File: config.mk
export PLATFORM = asap7
export DESIGN_NAME = gate_bist_controller
export DESIGN_NICKNAME = d
export VERILOG_FILES = /design/src/rtl/gate_bist_controller_pkg.sv /design/src/rtl/gate_ref_model.sv /design/src/rtl/gate_bist_controller.sv
export SDC_FILE = /design/constraint.sdc
export NUM_CORES = 1
export LEC_CHECK = 0
export ABC_CLOCK_PERIOD_IN_PS = 470
export BUFFER_PORTS_ARGS = -buffer_cell BUFx4_ASAP7_75t_R
export CAP_MARGIN = 40
export CORE_MARGIN = 1
export CORE_UTILIZATION = 40
export CORNER = TC
export DETAILED_ROUTE_END_ITERATION = 10
export PLACE_DENSITY = 0.61
export REMOVE_ABC_BUFFERS = 1
export SLEW_MARGIN = 20
export SYNTH_ARGS = -nofsm -noshare
export SYNTH_HDL_FRONTEND = slang
export SYNTH_HIERARCHICAL = 1
export SYNTH_MINIMUM_KEEP_SIZE = 0
export SYNTH_SLANG_ARGS = --single-unit
File: constraint.sdc
# times in ps, capacitances in fF
create_clock -name clk -period 470 [get_ports clk]
set_input_delay 94 -clock clk [delete_from_list [all_inputs] [get_ports clk]]
set_output_delay 94 -clock clk [all_outputs]
set_load 3 [all_outputs]
File: src/rtl/gate_bist_controller_pkg.sv
// rtl/gate_bist_controller_pkg.sv - op codes and FSM state encodings for the gate BIST controller
package gate_bist_controller_pkg;

    typedef enum logic [2:0] {
        OP_BUF  = 3'd0,
        OP_NOT  = 3'd1,
        OP_AND  = 3'd2,
        OP_OR   = 3'd3,
        OP_NAND = 3'd4,
        OP_NOR  = 3'd5,
        OP_XOR  = 3'd6,
        OP_XNOR = 3'd7
    } gate_op_e;

    typedef enum logic [1:0] {
        ST_IDLE   = 2'd0,
        ST_SETTLE = 2'd1,
        ST_CHECK  = 2'd2,
        ST_DONE   = 2'd3
    } bist_state_e;

endpackage

File: src/rtl/gate_ref_model.sv
// rtl/gate_ref_model.sv - combinational reference model of the basic gate library
module gate_ref_model
    import gate_bist_controller_pkg::*;
#(
    parameter int N_INPUTS = 2
) (
    input  logic [2:0]          op,
    input  logic [N_INPUTS-1:0] vec,
    output logic                expected
);

    always_comb begin
        expected = 1'b0;
        case (op)
            OP_BUF:  expected = vec[0];
            OP_NOT:  expected = ~vec[0];
            OP_AND:  expected = &vec;
            OP_OR:   expected = |vec;
            OP_NAND: expected = ~&vec;
            OP_NOR:  expected = ~|vec;
            OP_XOR:  expected = ^vec;
            OP_XNOR: expected = ~^vec;
            default: expected = 1'b0;
        endcase
    end

endmodule

File: src/rtl/gate_bist_controller.sv
// rtl/gate_bist_controller.sv - exhaustive-vector BIST sequencer for one gate under test
module gate_bist_controller
    import gate_bist_controller_pkg::*;
#(
    parameter int N_INPUTS = 2,
    parameter int SETTLE   = 1
) (
    input  logic                clk,
    input  logic                rst,
    input  logic                start,
    input  logic [2:0]          op,
    output logic [N_INPUTS-1:0] gate_in,
    input  logic                gate_out,
    output logic                busy,
    output logic                done,
    output logic                pass,
    output logic [N_INPUTS:0]   fail_count,
    output logic [N_INPUTS-1:0] first_fail_vec
);

    localparam int CW = (SETTLE < 1) ? 1 : $clog2(SETTLE + 1);

    bist_state_e         state, state_n;
    logic [2:0]          op_q, op_n;
    logic [CW-1:0]       cnt, cnt_n;
    logic [N_INPUTS-1:0] gate_in_n, first_fail_vec_n;
    logic [N_INPUTS:0]   fail_count_n;
    logic                busy_n, done_n, pass_n;
    logic                expected, mismatch;

    gate_ref_model #(.N_INPUTS(N_INPUTS)) u_ref (
        .op       (op_q),
        .vec      (gate_in),
        .expected (expected)
    );

    assign mismatch = (gate_out != expected);

    always_comb begin
        state_n          = state;
        op_n             = op_q;
        cnt_n            = cnt;
        gate_in_n        = gate_in;
        fail_count_n     = fail_count;
        first_fail_vec_n = first_fail_vec;
        busy_n           = busy;
        done_n           = 1'b0;
        pass_n           = pass;
        case (state)
            ST_IDLE: begin
                if (start) begin
                    op_n             = op;
                    gate_in_n        = '0;
                    cnt_n            = '0;
                    fail_count_n     = '0;
                    first_fail_vec_n = '0;
                    pass_n           = 1'b0;
                    busy_n           = 1'b1;
                    state_n          = ST_SETTLE;
                end
            end
            ST_SETTLE: begin
                if (cnt == CW'(SETTLE)) begin
                    state_n = ST_CHECK;
                end else begin
                    cnt_n = cnt + 1'b1;
                end
            end
            ST_CHECK: begin
                if (mismatch) begin
                    fail_count_n = fail_count + 1'b1;
                    if (fail_count == '0) begin
                        first_fail_vec_n = gate_in;
                    end
                end
                if (&gate_in) begin
                    // pass is resolved here so it is already valid while done is high
                    state_n = ST_DONE;
                    done_n  = 1'b1;
                    pass_n  = (fail_count == '0) && !mismatch;
                end else begin
                    gate_in_n = gate_in + 1'b1;
                    cnt_n     = '0;
                    state_n   = ST_SETTLE;
                end
            end
            ST_DONE: begin
                busy_n  = 1'b0;
                state_n = ST_IDLE;
            end
            default: state_n = ST_IDLE;
        endcase
    end

    always_ff @(posedge clk) begin
        if (rst) begin
            state          <= ST_IDLE;
            op_q           <= '0;
            cnt            <= '0;
            gate_in        <= '0;
            fail_count     <= '0;
            first_fail_vec <= '0;
            busy           <= 1'b0;
            done           <= 1'b0;
            pass           <= 1'b0;
        end else begin
            state          <= state_n;
            op_q           <= op_n;
            cnt            <= cnt_n;
            gate_in        <= gate_in_n;
            fail_count     <= fail_count_n;
            first_fail_vec <= first_fail_vec_n;
            busy           <= busy_n;
            done           <= done_n;
            pass           <= pass_n;
        end
    end

endmodule

# Word level (Yosys, flattened, before mapping)

Cells that the tools add are included.

Bitwise gates (word level): 2
Add/subtract/negate cells: 3
Reduce and logical (&&, ||, !) cells: 23
Equal/unequal tests: 17
Mux-type cells: 23

Operator list:

| cell                  | count |
|---|---|
| $mux W2               | 7 |
| $eq A3 B3 Y1 const B  | 4 |
| $ne A2 B2 Y1 const B  | 6 |
| $reduce_and A3 Y1     | 4 |
| $pmux W1 S8           | 1 |
| $pmux W2 S2           | 2 |
| $pmux W2 S4           | 1 |
| $reduce_and A2 Y1     | 4 |
| $eq A3 B2 Y1 const B  | 2 |
| $logic_not A3 Y1      | 2 |
| $mux W1               | 6 |
| $mux W3               | 2 |
| $pmux W3 S2           | 1 |
| $eq A2 B2 Y1 const B  | 2 |
| $pmux W1 S2           | 2 |
| $reduce_and A4 Y1     | 1 |
| $reduce_bool A2 Y1    | 2 |
| $reduce_or A2 Y1      | 2 |
| $add A3 B1 Y3 const B | 1 |
| $eq A3 B1 Y1 const B  | 1 |
| $logic_not A1 Y1      | 3 |
| $pmux W1 S3           | 1 |
| $reduce_bool A3 Y1    | 1 |
| $add A2 B1 Y2 const B | 1 |
| other kinds (8)       | 9 |

Flip-flop bits (word level): 16
Bits of input ports: 7
Output and inout bits: 10
Word-level logic and storage cells: 77

# Longest topological paths before layout

Gate-level depths: netlist (run 1).

Depth after elaboration: 8
Mapped depth: 9
Depth with buffers taken out: 9

# Cells and area by module

The synthesis (run 1) kept the hierarchy.

Modules (own cells, without submodules):

| module               | seq. area each (µm²) | cells an instance | area an instance (µm²) | instances |
|---|---|---|---|---|
| gate_bist_controller | 4.666                | 95                | 12.320                 | 1 |
| gate_ref_model       | 0.000                | 11                | 1.050                  | 1 |

# Worst setup path after synthesis (run 1)

Ideal clock, no wire load.

Path kind: register to register
Start point: register gate_in[0]
End point: register fail_count[1]
Setup time: 17.0 ps
Required time: 453.0 ps
Cell stages (with the launch flop): 10
Period minus slack after synthesis: 351.7 ps
Data arrival time: 334.7 ps
Path buffers: 0
Path slack: 118.3 ps
Path through: DFFHQNx1 INVx1 MAJx2 OR3x1 OA211x2 OA21x2 XOR2x2 AO31x2 AND5x1 AO21x2

Longest elaborated chain between the ends: 6
Elaborated cells on any way between the ends: 11
Those cells by class: eq/ne: 2; mux: 1; bitwise: 1; reduce/logical: 7

RTL lines:

| item                                                  | RTL line                                   | RTL |
|---|---|---|
| start, declared                                       | gate_bist_controller.sv:12                 | `output logic [N_INPUTS-1:0] gate_in,` |
| start signal, assigned                                | gate_bist_controller.sv:110                | `gate_in <= gate_in_n;` |
| $reduce_or A2 Y1 or $reduce_and A2 Y1 (tied branches) | -                                          |  |
| $logic_not A1 Y1, on equally long branches            | gate_ref_model.sv:20, gate_ref_model.sv:19 |  |
| $pmux W1 S8 *                                         | gate_ref_model.sv:14                       | `case (op)` |
| net expected                                          | gate_bist_controller.sv:29                 | `logic expected, mismatch;` |
| $ne A1 B1 Y1 *                                        | gate_bist_controller.sv:37                 | `assign mismatch = (gate_out != expected);` |
| $ne A2 B2 Y1 (no source line) *                       | -                                          |  |
| $reduce_and A3 Y1 (no source line) *                  | -                                          |  |
| end signal, assigned                                  | gate_bist_controller.sv:111                | `fail_count <= fail_count_n;` |
| end, declared                                         | gate_bist_controller.sv:17                 | `output logic [N_INPUTS:0] fail_count,` |

Mark *: on every way through the listed nets, which the timed path passes. The rest lies on a longest branch.
A chain may end at the register's enable or synchronous reset.

# Worst setup path in the final report (run 1)

Same ends and word-level chain as after synthesis.

==> run metrics, run 1 <==
worst hold path class reg -> reg; Psw 0.0225 mW; nets 130; switching part of the total 26.9%; Synth Warn # 33; Initial Util 41.2%; CP Data Arrival Time 392 ps; largest net degree at the start of global routing 15; Critical Path Fanout Max 7; Clk network pwr share 28.8%; total global-route track usage 5.08%; pre-CTS setup slack 117 ps; Max VDD drop 2.56 mV; max cap viols 0; Comb pwr share 19.0%; CTS sink cnt 16; post-cts gate resize count 0; crit end category flip-flop; Num CTS Buffers 3; P_int 0.0611 mW; Pre-Repair DR Iteration Count 2; worst skew pair latency 45 ps; measured slew at the worst slew-check pin 113 ps; cts hold-fix bufs 0; area delta synth->final 19.8%; share of cells above drive strength 1 42.6%; Post-synth top flop DFFHQNx1; clock root buffer BUFx2; Required @ worst endpoint 504 ps; post-synth top area cell DFFHQNx1; Setup TNS 0 ps; Power Total 0.0836 mW; Design Area, Final 16.0 sq um; DR WL M3 108 um; ys async rst share 0%; core area 32.5 sq um; Reg clk slew, reported paths 31 ps; P_leak 14.7 nW; sequential share of the synthesized area 34.9%; M4 Wirelength 13 um; ranking of synthesized cells by area DFFHQNx1 (35%), OA21x2 (6.1%), INVx1 (5.9%); Mean Syn Cell Area 0.126 sq um; cell area after synthesis 13.4 sq um; via total after detailed routing 937; Syn Inst Count 106; Post-Route WL 227 um; hold slack final 61.2 ps; non-filler cells, final 164; Final period util 76.2%; placed inst area 15.7 sq um; dpl cells 160; Synth top area share 34.9%; Post-route DRC 0; f_max 2.79 GHz; Slew Limit Fails 0; Cell Pwr Density 5220 mW/mm^2; kind of critical path reg -> reg; Rows 21; Routed Antenna Nets 0; number of synthesized register bits 16; TritonCTS clock tree built; crit path launch type flip-flop; Port Buffer Count 16; IO Pins 17; # diodes 0; power share of the sequential group 52.2%; run status finished clean; GPL Wtd Cong 0.462; Die ar. 60.5 sq um; via/cell ratio 5.71; vias in the first global route 920; H-tree depth 1; drt wl/cell 1.38 um; setup repair after global routing missed its margin false; final setup fails 0; Synth cell types 31; routed length on M2 97 um; clock skew 3.82 ps; worst setup margin 112 ps; total gr overflow 0; first-pass GRT wire length 389 um; Clock Tree Buf Depth 2; Slew headroom 64.7%; Die X 7.78 um; setup bufs post-CTS 0; minimum clock period 358 ps; 1st-iter DRT viols 17; final core occ 49.4%; final hold violation count 0; DP HPWL 171 um; die height 7.78 um
## cells in the final DEF, fill, tap and decap left out, types with 2 or more instances in the layout
cell,n
AND2x2,5
AND3x1,6
AND5x1,2
AO21x1,4
AOI211x1,2
AOI21x1,2
BUFx2,3
BUFx4,16
DFFHQNx1,16
INVx1,18
NAND2x1,6
NOR2x1,3
OA211x2,6
OA21x2,8
OR2x2,4
OR3x1,5
XOR2x2,2
## power by group through the flow
stage          Clock, mW  Combinational [mW]  Sequential, mW
5_1_grt           0.0258              0.0166          0.0437
2_1_floorplan          0              0.0124          0.0452
3_5_place_dp           0              0.0159          0.0453
6_report          0.0241              0.0159          0.0436
4_1_cts           0.0246              0.0159          0.0436
3_3_place_gp           0              0.0158          0.0454
## critical path: stages, from the launching register on
cell,delay (ps)
DFFHQNx1,69
INVx1,35
MAJx2,36
OR3x1,28
OA211x2,35
OA21x2,21
XOR2x2,36
AO31x2,25
AND5x1,42
AO21x2,18
## sequential cells by signal (all words and copies together) (netlist names)
name and cells:
busy 1, cnt 1, done 1, fail_count 3, first_fail_vec 2, gate_in 2
op_q 3, pass 1, state 2
## cell usage after synthesis (2+ instances only)
master,instances
INVx1,18
DFFHQNx1,16
OA21x2,8
AND3x1,6
NAND2x1,6
OA211x2,6
AND2x2,5
OR3x1,5
AO21x1,4
OR2x2,4
NOR2x1,3
AND5x1,2
AOI211x1,2
AOI21x1,2
BUFx6f,2
XOR2x2,2
## layer usage
| layer | track usage, % | part of all wire [%] |
|---|---|---|
| M7 | 0 | 0 |
| M6 | 0 | 0 |
| M5 | 1.74 | 2.6 |
| M4 | 2.03 | 5.7 |
| M3 | 9.91 | 48 |
| M2 | 11.2 | 43 |
## kinds of logic (layout without fill, tap and decap cells)
group                    after synthesis  in the layout  share of synthesized area, %
AO/OA/AOI/OAI                         27             27                          24.3
XOR/XNOR                               3              3                          3.60
adder cells (fa/ha/maj)                1              1                         0.981
buffers and inverters                 23             39                          10.4
flip-flops                            16             16                          34.9
AND/OR/NAND/NOR                       36             36                          25.8
## worst paths after layout
path	from	end	slack (ps)	cells after the start
max	gate_in[0]$_SDFFE_PP0P_	fail_count[1]$_SDFFE_PP0P_	112	9
min	fail_count[2]$_SDFFE_PP0P_	fail_count[2]$_SDFFE_PP0P_	61	1
max reg2reg	gate_in[0]$_SDFFE_PP0P_	fail_count[1]$_SDFFE_PP0P_	112	9
min reg2reg	fail_count[2]$_SDFFE_PP0P_	fail_count[2]$_SDFFE_PP0P_	61	1
## layout make-up
class                      count  area, sq um
multi-input combinational     67         7.32
tap                           42         1.22
clock buffer                   4        0.335
timing repair buffer          16         1.63
sequential                    16         4.67
fill                         188         16.4
inverter                      19        0.846
Note: power is estimated with default switching activity, not from simulation.
==> run 2, diff against run 1 <==
--- a/config.mk
+++ b/config.mk
@@ -5,7 +5,7 @@
 export SDC_FILE = /design/constraint.sdc
 export NUM_CORES = 1
 export LEC_CHECK = 0
-export ABC_CLOCK_PERIOD_IN_PS = 470
+export ABC_CLOCK_PERIOD_IN_PS = 375
 export BUFFER_PORTS_ARGS = -buffer_cell BUFx4_ASAP7_75t_R
 export CAP_MARGIN = 40
 export CORE_MARGIN = 1
==> constraint.sdc (replaced) <==
# times in ps, capacitances in fF
create_clock -name clk -period 375 [get_ports clk]
set_input_delay 75 -clock clk [delete_from_list [all_inputs] [get_ports clk]]
set_output_delay 75 -clock clk [all_outputs]
set_load 3 [all_outputs]
==> run metrics, run 2 (synthesis results as in run 1) <==
placed inst area 15.8 sq um (+0.56%); clock root buffer BUFx2; Pre-Repair DR Iteration Count 2 (unchanged); Clock Tree Buf Depth 2 (unchanged); total gr overflow 0 (unchanged); max cap viols 0 (unchanged); core area 32.5 sq um (unchanged); non-filler cells, final 164 (unchanged); CP startpoint gate_in[0]$_SDFFE_PP0P_; # diodes 0 (unchanged); Reg clk slew, reported paths 28 ps (-3 ps); total global-route track usage 5.14% (+0.051 points); Slew headroom 64.1% (-0.59 points); vias in the first global route 892 (-3.0%); final hold violation count 0 (unchanged); post-cts gate resize count 0 (unchanged); IO Pins 17 (unchanged); r2r setup slk 36 ps (-76 ps); Routed Antenna Nets 0 (unchanged); crit end category flip-flop; run status finished clean; Design Area, Final 16.0 sq um (-0.18%); DP HPWL 176 um (+2.9%); register area 4.67 sq um (unchanged); drt wl/cell 1.43 um (+3.1%); setup bufs post-CTS 0 (unchanged); f_max 2.95 GHz (+5.7%); commonest cells after routing, fill and taps aside INVx1 (18), DFFHQNx1 (16), BUFx4 (16); Critical Path Fanout Max 6 (-1); Slew Limit Fails 0 (unchanged); CP Data Arrival Time 371 ps (-21 ps); minimum clock period 339 ps (-19.3 ps); Cell Pwr Density 6150 mW/mm^2 (+18%); Num CTS Buffers 3 (unchanged); reg2reg start gate_in[0]$_SDFFE_PP0P_; Die ar. 60.5 sq um (unchanged); crit path capture fail_count[1]$_SDFFE_PP0P_; area delta synth->final 19.6%; Post-Route WL 234 um (+3.1%); cts hold-fix bufs 0 (unchanged); Worst R2R End fail_count[1]$_SDFFE_PP0P_; Rows 21 (unchanged); Required @ worst endpoint 407 ps (-96 ps); Initial Util 41.2% (unchanged); share of cells above drive strength 1 42.6% (unchanged); setup repair after global routing missed its margin false; TritonCTS clock tree built; nets 131 (+0.77%); first-pass GRT wire length 396 um (+1.8%); via/cell ratio 5.77 (+1.1%); Die X 7.78 um (unchanged); worst hold path class in -> reg; fillers 176 (-6.4%); largest net degree at the start of global routing 15 (unchanged); die height 7.78 um (unchanged); leading cell type in the layout, fill and taps excluded INVx1; Max VDD drop 3.20 mV (+25%); clock skew 3.63 ps (-0.188 ps); crit path launch type flip-flop; top flop regs fail_count (3), op_q (3); Post-route DRC 0 (unchanged); 1st-iter DRT viols 36 (+19); via total after detailed routing 947 (+1.1%); CTS sink cnt 16 (unchanged); Setup TNS 0 ps (unchanged); P_leak 14.8 nW (+0.41%); kind of critical path reg -> reg; dpl cells 161 (+0.63%); H-tree depth 1 (unchanged); Port Buffer Count 16 (unchanged); worst skew pair latency 43 ps (about the same); measured slew at the worst slew-check pin 115 ps (+1.88 ps); Reg2Reg Depth 10 (+1); Final period util 90.3% (+14 points); GPL Wtd Cong 0.469 (+1.5%); area of the multi-input gates 7.32 sq um (unchanged); final setup fails 0 (unchanged)
-- run 2: changes by cell type in the layout (fill, tap and decap cells not counted) --
cell,change
BUFx4f,-1
BUFx3,+1
-- run 2: critical path, cell delays in order (launching register included) --
cell and delay [ps]:
DFFHQNx1 68, INVx1 20, BUFx3 27, XOR2x2 36, NAND2x1 8, OA21x2 18, OA21x2 26, XOR2x2 37
AO31x2 26, AND5x1 42, AO21x2 18
-- run 2: area by class of cell --
| class | count | area share (%) |
|---|---|---|
| inverter | 19 | 5.29 |
| tap | 42 | 7.66 |
| sequential | 16 | 29.2 |
| multi-input combinational | 67 | 45.8 |
| timing repair buffer | 17 | 10.8 |
| clock buffer | 3 | 1.37 |
-- run 2: how the worst min path moves through the flow --
stage          slack, ps                        from  depth (start not counted)                             end
3_5_place_dp          63  fail_count[2]$_SDFFE_PP0P_                          1      fail_count[2]$_SDFFE_PP0P_
3_3_place_gp          63  fail_count[2]$_SDFFE_PP0P_                          1      fail_count[2]$_SDFFE_PP0P_
6_report              49                         rst                          2  first_fail_vec[0]$_SDFFE_PP0P_
2_1_floorplan         59  fail_count[2]$_SDFFE_PP0P_                          1      fail_count[2]$_SDFFE_PP0P_
5_1_grt               48                         rst                          2  first_fail_vec[0]$_SDFFE_PP0P_
4_1_cts               49                         rst                          2  first_fail_vec[0]$_SDFFE_PP0P_
-- run 2: metrics by stage --
step                hold WS [ps]  power, mW  worst slack [ps]  utilization (%)
floorplan                   59.2     0.0721              23.2                -
global placement            63.0     0.0768              48.1             48.6
detailed placement          62.5     0.0769              42.9             48.6
CTS                         49.3     0.0986              37.9             49.3
global route                48.3      0.101              29.6             49.3
finish                      48.6     0.0983              36.2             49.3
-- run 2: report_power, final --
group	internal (mW)	total [mW]	switching (mW)	leakage [nW]
registers	0.0526	0.0547	0.00216	3.55
clock network	0.00835	0.0236	0.0152	0.205
logic	0.0109	0.0200	0.00907	11.0
total	0.0718	0.0983	0.0265	14.8
-- run 2: layer usage --
metal / track usage, % / up-vias / wire, um
M2: 12.3 / 507 / 101
M1: - / 392 / -
M3: 9.43 / 37 / 110
M7: 0 / - / 0
M6: 0 / 0 / 0
M5: 1.82 / 0 / 7
M4: 1.75 / 11 / 15
==> run 3, diff against run 2 <==
--- a/config.mk
+++ b/config.mk
@@ -5,7 +5,6 @@
 export SDC_FILE = /design/constraint.sdc
 export NUM_CORES = 1
 export LEC_CHECK = 0
-export ABC_CLOCK_PERIOD_IN_PS = 375
 export BUFFER_PORTS_ARGS = -buffer_cell BUFx4_ASAP7_75t_R
 export CAP_MARGIN = 40
 export CORE_MARGIN = 1
@@ -13,6 +12,7 @@
 export CORNER = TC
 export DETAILED_ROUTE_END_ITERATION = 10
 export PLACE_DENSITY = 0.61
+export RECOVER_POWER = 25
 export REMOVE_ABC_BUFFERS = 1
 export SLEW_MARGIN = 20
 export SYNTH_ARGS = -nofsm -noshare
==> run metrics, run 3 (synthesis results as in run 1) <==
run status finished clean; GPL Wtd Cong 0.469 (unchanged); Max VDD drop 3.20 mV (about the same); Routed Antenna Nets 0 (unchanged); Slew headroom 64.1% (unchanged); Post-Route WL 234 um (unchanged); Buf+Inv Stages, Crit Path 2 (unchanged); DP HPWL 176 um (unchanged); total global-route track usage 5.14% (unchanged); Crit-path slowest cell DFFHQNx1; Hold Path End first_fail_vec[0]$_SDFFE_PP0P_; clock skew 3.63 ps (unchanged); hold path depth 2 (unchanged); via/cell ratio 5.77 (unchanged); Slew Limit Fails 0 (unchanged); P_int 0.0718 mW (about the same); Clock Tree Buf Depth 2 (unchanged); setup bufs post-CTS 0 (unchanged); core area 32.5 sq um (unchanged); Critical Path Fanout Max 6 (unchanged); Initial Util 41.2% (unchanged); Required @ worst endpoint 407 ps (about the same); share of cells above drive strength 1 41.8% (-0.82 points); Comb pwr share 20.4% (about the same); P_leak 14.7 nW (-0.32%); IO Pins 17 (unchanged); 1st-iter DRT viols 36 (unchanged); clock root buffer BUFx2; nets 131 (unchanged); switching part of the total 26.9% (about the same); power share of the sequential group 55.7% (about the same); total gr overflow 0 (unchanged); crit-path leading delay family compound AO/OA/AOI/OAI gates; Die X 7.78 um (unchanged); final hold violation count 0 (unchanged); measured slew at the worst slew-check pin 115 ps (unchanged); final setup fails 0 (unchanged); Rows 21 (unchanged); Setup TNS 0 ps (unchanged); Pre-Repair DR Iteration Count 2 (unchanged); Final period util 90.3% (unchanged); Reg clk slew, reported paths 28 ps (about the same); Psw 0.0264 mW (about the same); pre-CTS setup slack 42.9 ps (unchanged); hold_sp rst; TritonCTS clock tree built; area delta synth->final 19.5% (about the same); top flop regs fail_count (3), op_q (3); CTS sink cnt 16 (unchanged); CP cell instances INVx1 > BUFx3 > XOR2x2 > NAND2x1 > OA21x2 > OA21x2 > XOR2x2 > AO31x2 > AND5x1 > AO21x2; worst setup margin 36.2 ps (unchanged); Worst path max stage delay 68 ps (about the same); commonest cells after routing, fill and taps aside INVx1 (19), DFFHQNx1 (16), BUFx4 (16); kind of critical path reg -> reg; f_max 2.95 GHz (unchanged); setup repair after global routing missed its margin false; crit path launch type flip-flop; leading cell type in the layout, fill and taps excluded INVx1; r2r setup slk 36 ps (about the same); first-pass GRT wire length 396 um (unchanged); minimum clock period 339 ps (unchanged); Num CTS Buffers 3 (unchanged); vias in the first global route 892 (unchanged); Cell Pwr Density 6150 mW/mm^2 (about the same); worst skew pair latency 43 ps (about the same); reg2reg start gate_in[0]$_SDFFE_PP0P_; largest net degree at the start of global routing 15 (unchanged); # diodes 0 (unchanged); Post-route DRC 0 (unchanged); worst hold path class in -> reg; crit end category flip-flop; H-tree depth 1 (unchanged); Clk network pwr share 24.0% (about the same); post-cts gate resize count 0 (unchanged); die height 7.78 um (unchanged); cts hold-fix bufs 0 (unchanged); via total after detailed routing 947 (unchanged); max cap viols 0 (unchanged); Reg2Reg Depth 10 (unchanged); Worst R2R End fail_count[1]$_SDFFE_PP0P_; Port Buffer Count 16 (unchanged); Die ar. 60.5 sq um (unchanged); CP Data Arrival Time 371 ps (about the same); drt wl/cell 1.43 um (unchanged)
==> run 3: cell count changes in the layout (fill, tap and decap cells not counted) <==
cell,delta
INVx2,-1
INVx1,+1
==> run 3: final cells by class <==
type                    instances  area, sq um
repair buffers                 17         1.72
multi-input cells              67         7.32
flip-flops and latches         16         4.67
clock buffers                   3        0.219
inverters                      19        0.831
fillers                       177         16.5
well taps                      42         1.22
==> run 3: power by group through the flow <==
stage | combinational, mW | clock [mW] | sequential, mW
finish | 0.0200 | 0.0236 | 0.0547
global route | 0.0210 | 0.0255 | 0.0548
CTS | 0.0201 | 0.0238 | 0.0547
detailed placement | 0.0200 | 0 | 0.0569
global placement | 0.0200 | 0 | 0.0569
floorplan | 0.0155 | 0 | 0.0566
==> run 3: stage by stage <==
stage / hold WS, ps / power [mW] / cell area [sq um] / util, % / instances
3_5_place_dp: 62.5 / 0.0769 / 15.8 / 48.6 / 161
5_1_grt: 48.3 / 0.101 / 16.0 / 49.2 / 164
6_report: 48.6 / 0.0983 / 16.0 / 49.2 / 164
4_1_cts: 49.3 / 0.0986 / 16.0 / 49.3 / 164
2_1_floorplan: 59.2 / 0.0721 / 12.8 / - / 102
3_3_place_gp: 63.0 / 0.0768 / 15.8 / 48.6 / 161
==> run 3: worst max-delay path by stage <==
| stage | startpoint | end | slack, ps | cells past startpoint |
|---|---|---|---|---|
| final | gate_in[0]$_SDFFE_PP0P_ | fail_count[1]$_SDFFE_PP0P_ | 36 | 10 |
| after global routing | gate_in[0]$_SDFFE_PP0P_ | fail_count[1]$_SDFFE_PP0P_ | 30 | 10 |
| after CTS | gate_in[0]$_SDFFE_PP0P_ | fail_count[1]$_SDFFE_PP0P_ | 38 | 10 |
| after detailed placement | gate_in[0]$_SDFFE_PP0P_ | fail_count[1]$_SDFFE_PP0P_ | 43 | 10 |
| after global placement | gate_in[0]$_SDFFE_PP0P_ | fail_count[1]$_SDFFE_PP0P_ | 48 | 9 |
| after floorplan | gate_in[0]$_SDFFE_PP0P_ | fail_count[1]$_SDFFE_PP0P_ | 23 | 9 |
==> run 3: per-layer routing <==
| layer | wire length, um | vias up | global-route usage (%) |
|---|---|---|---|
| M4 | 15 | 11 | 1.75 |
| M7 | 0 | - | 0 |
| M2 | 101 | 507 | 12.3 |
| M1 | - | 392 | - |
| M5 | 7 | 0 | 1.82 |
| M6 | 0 | 0 | 0 |
| M3 | 110 | 37 | 9.43 |
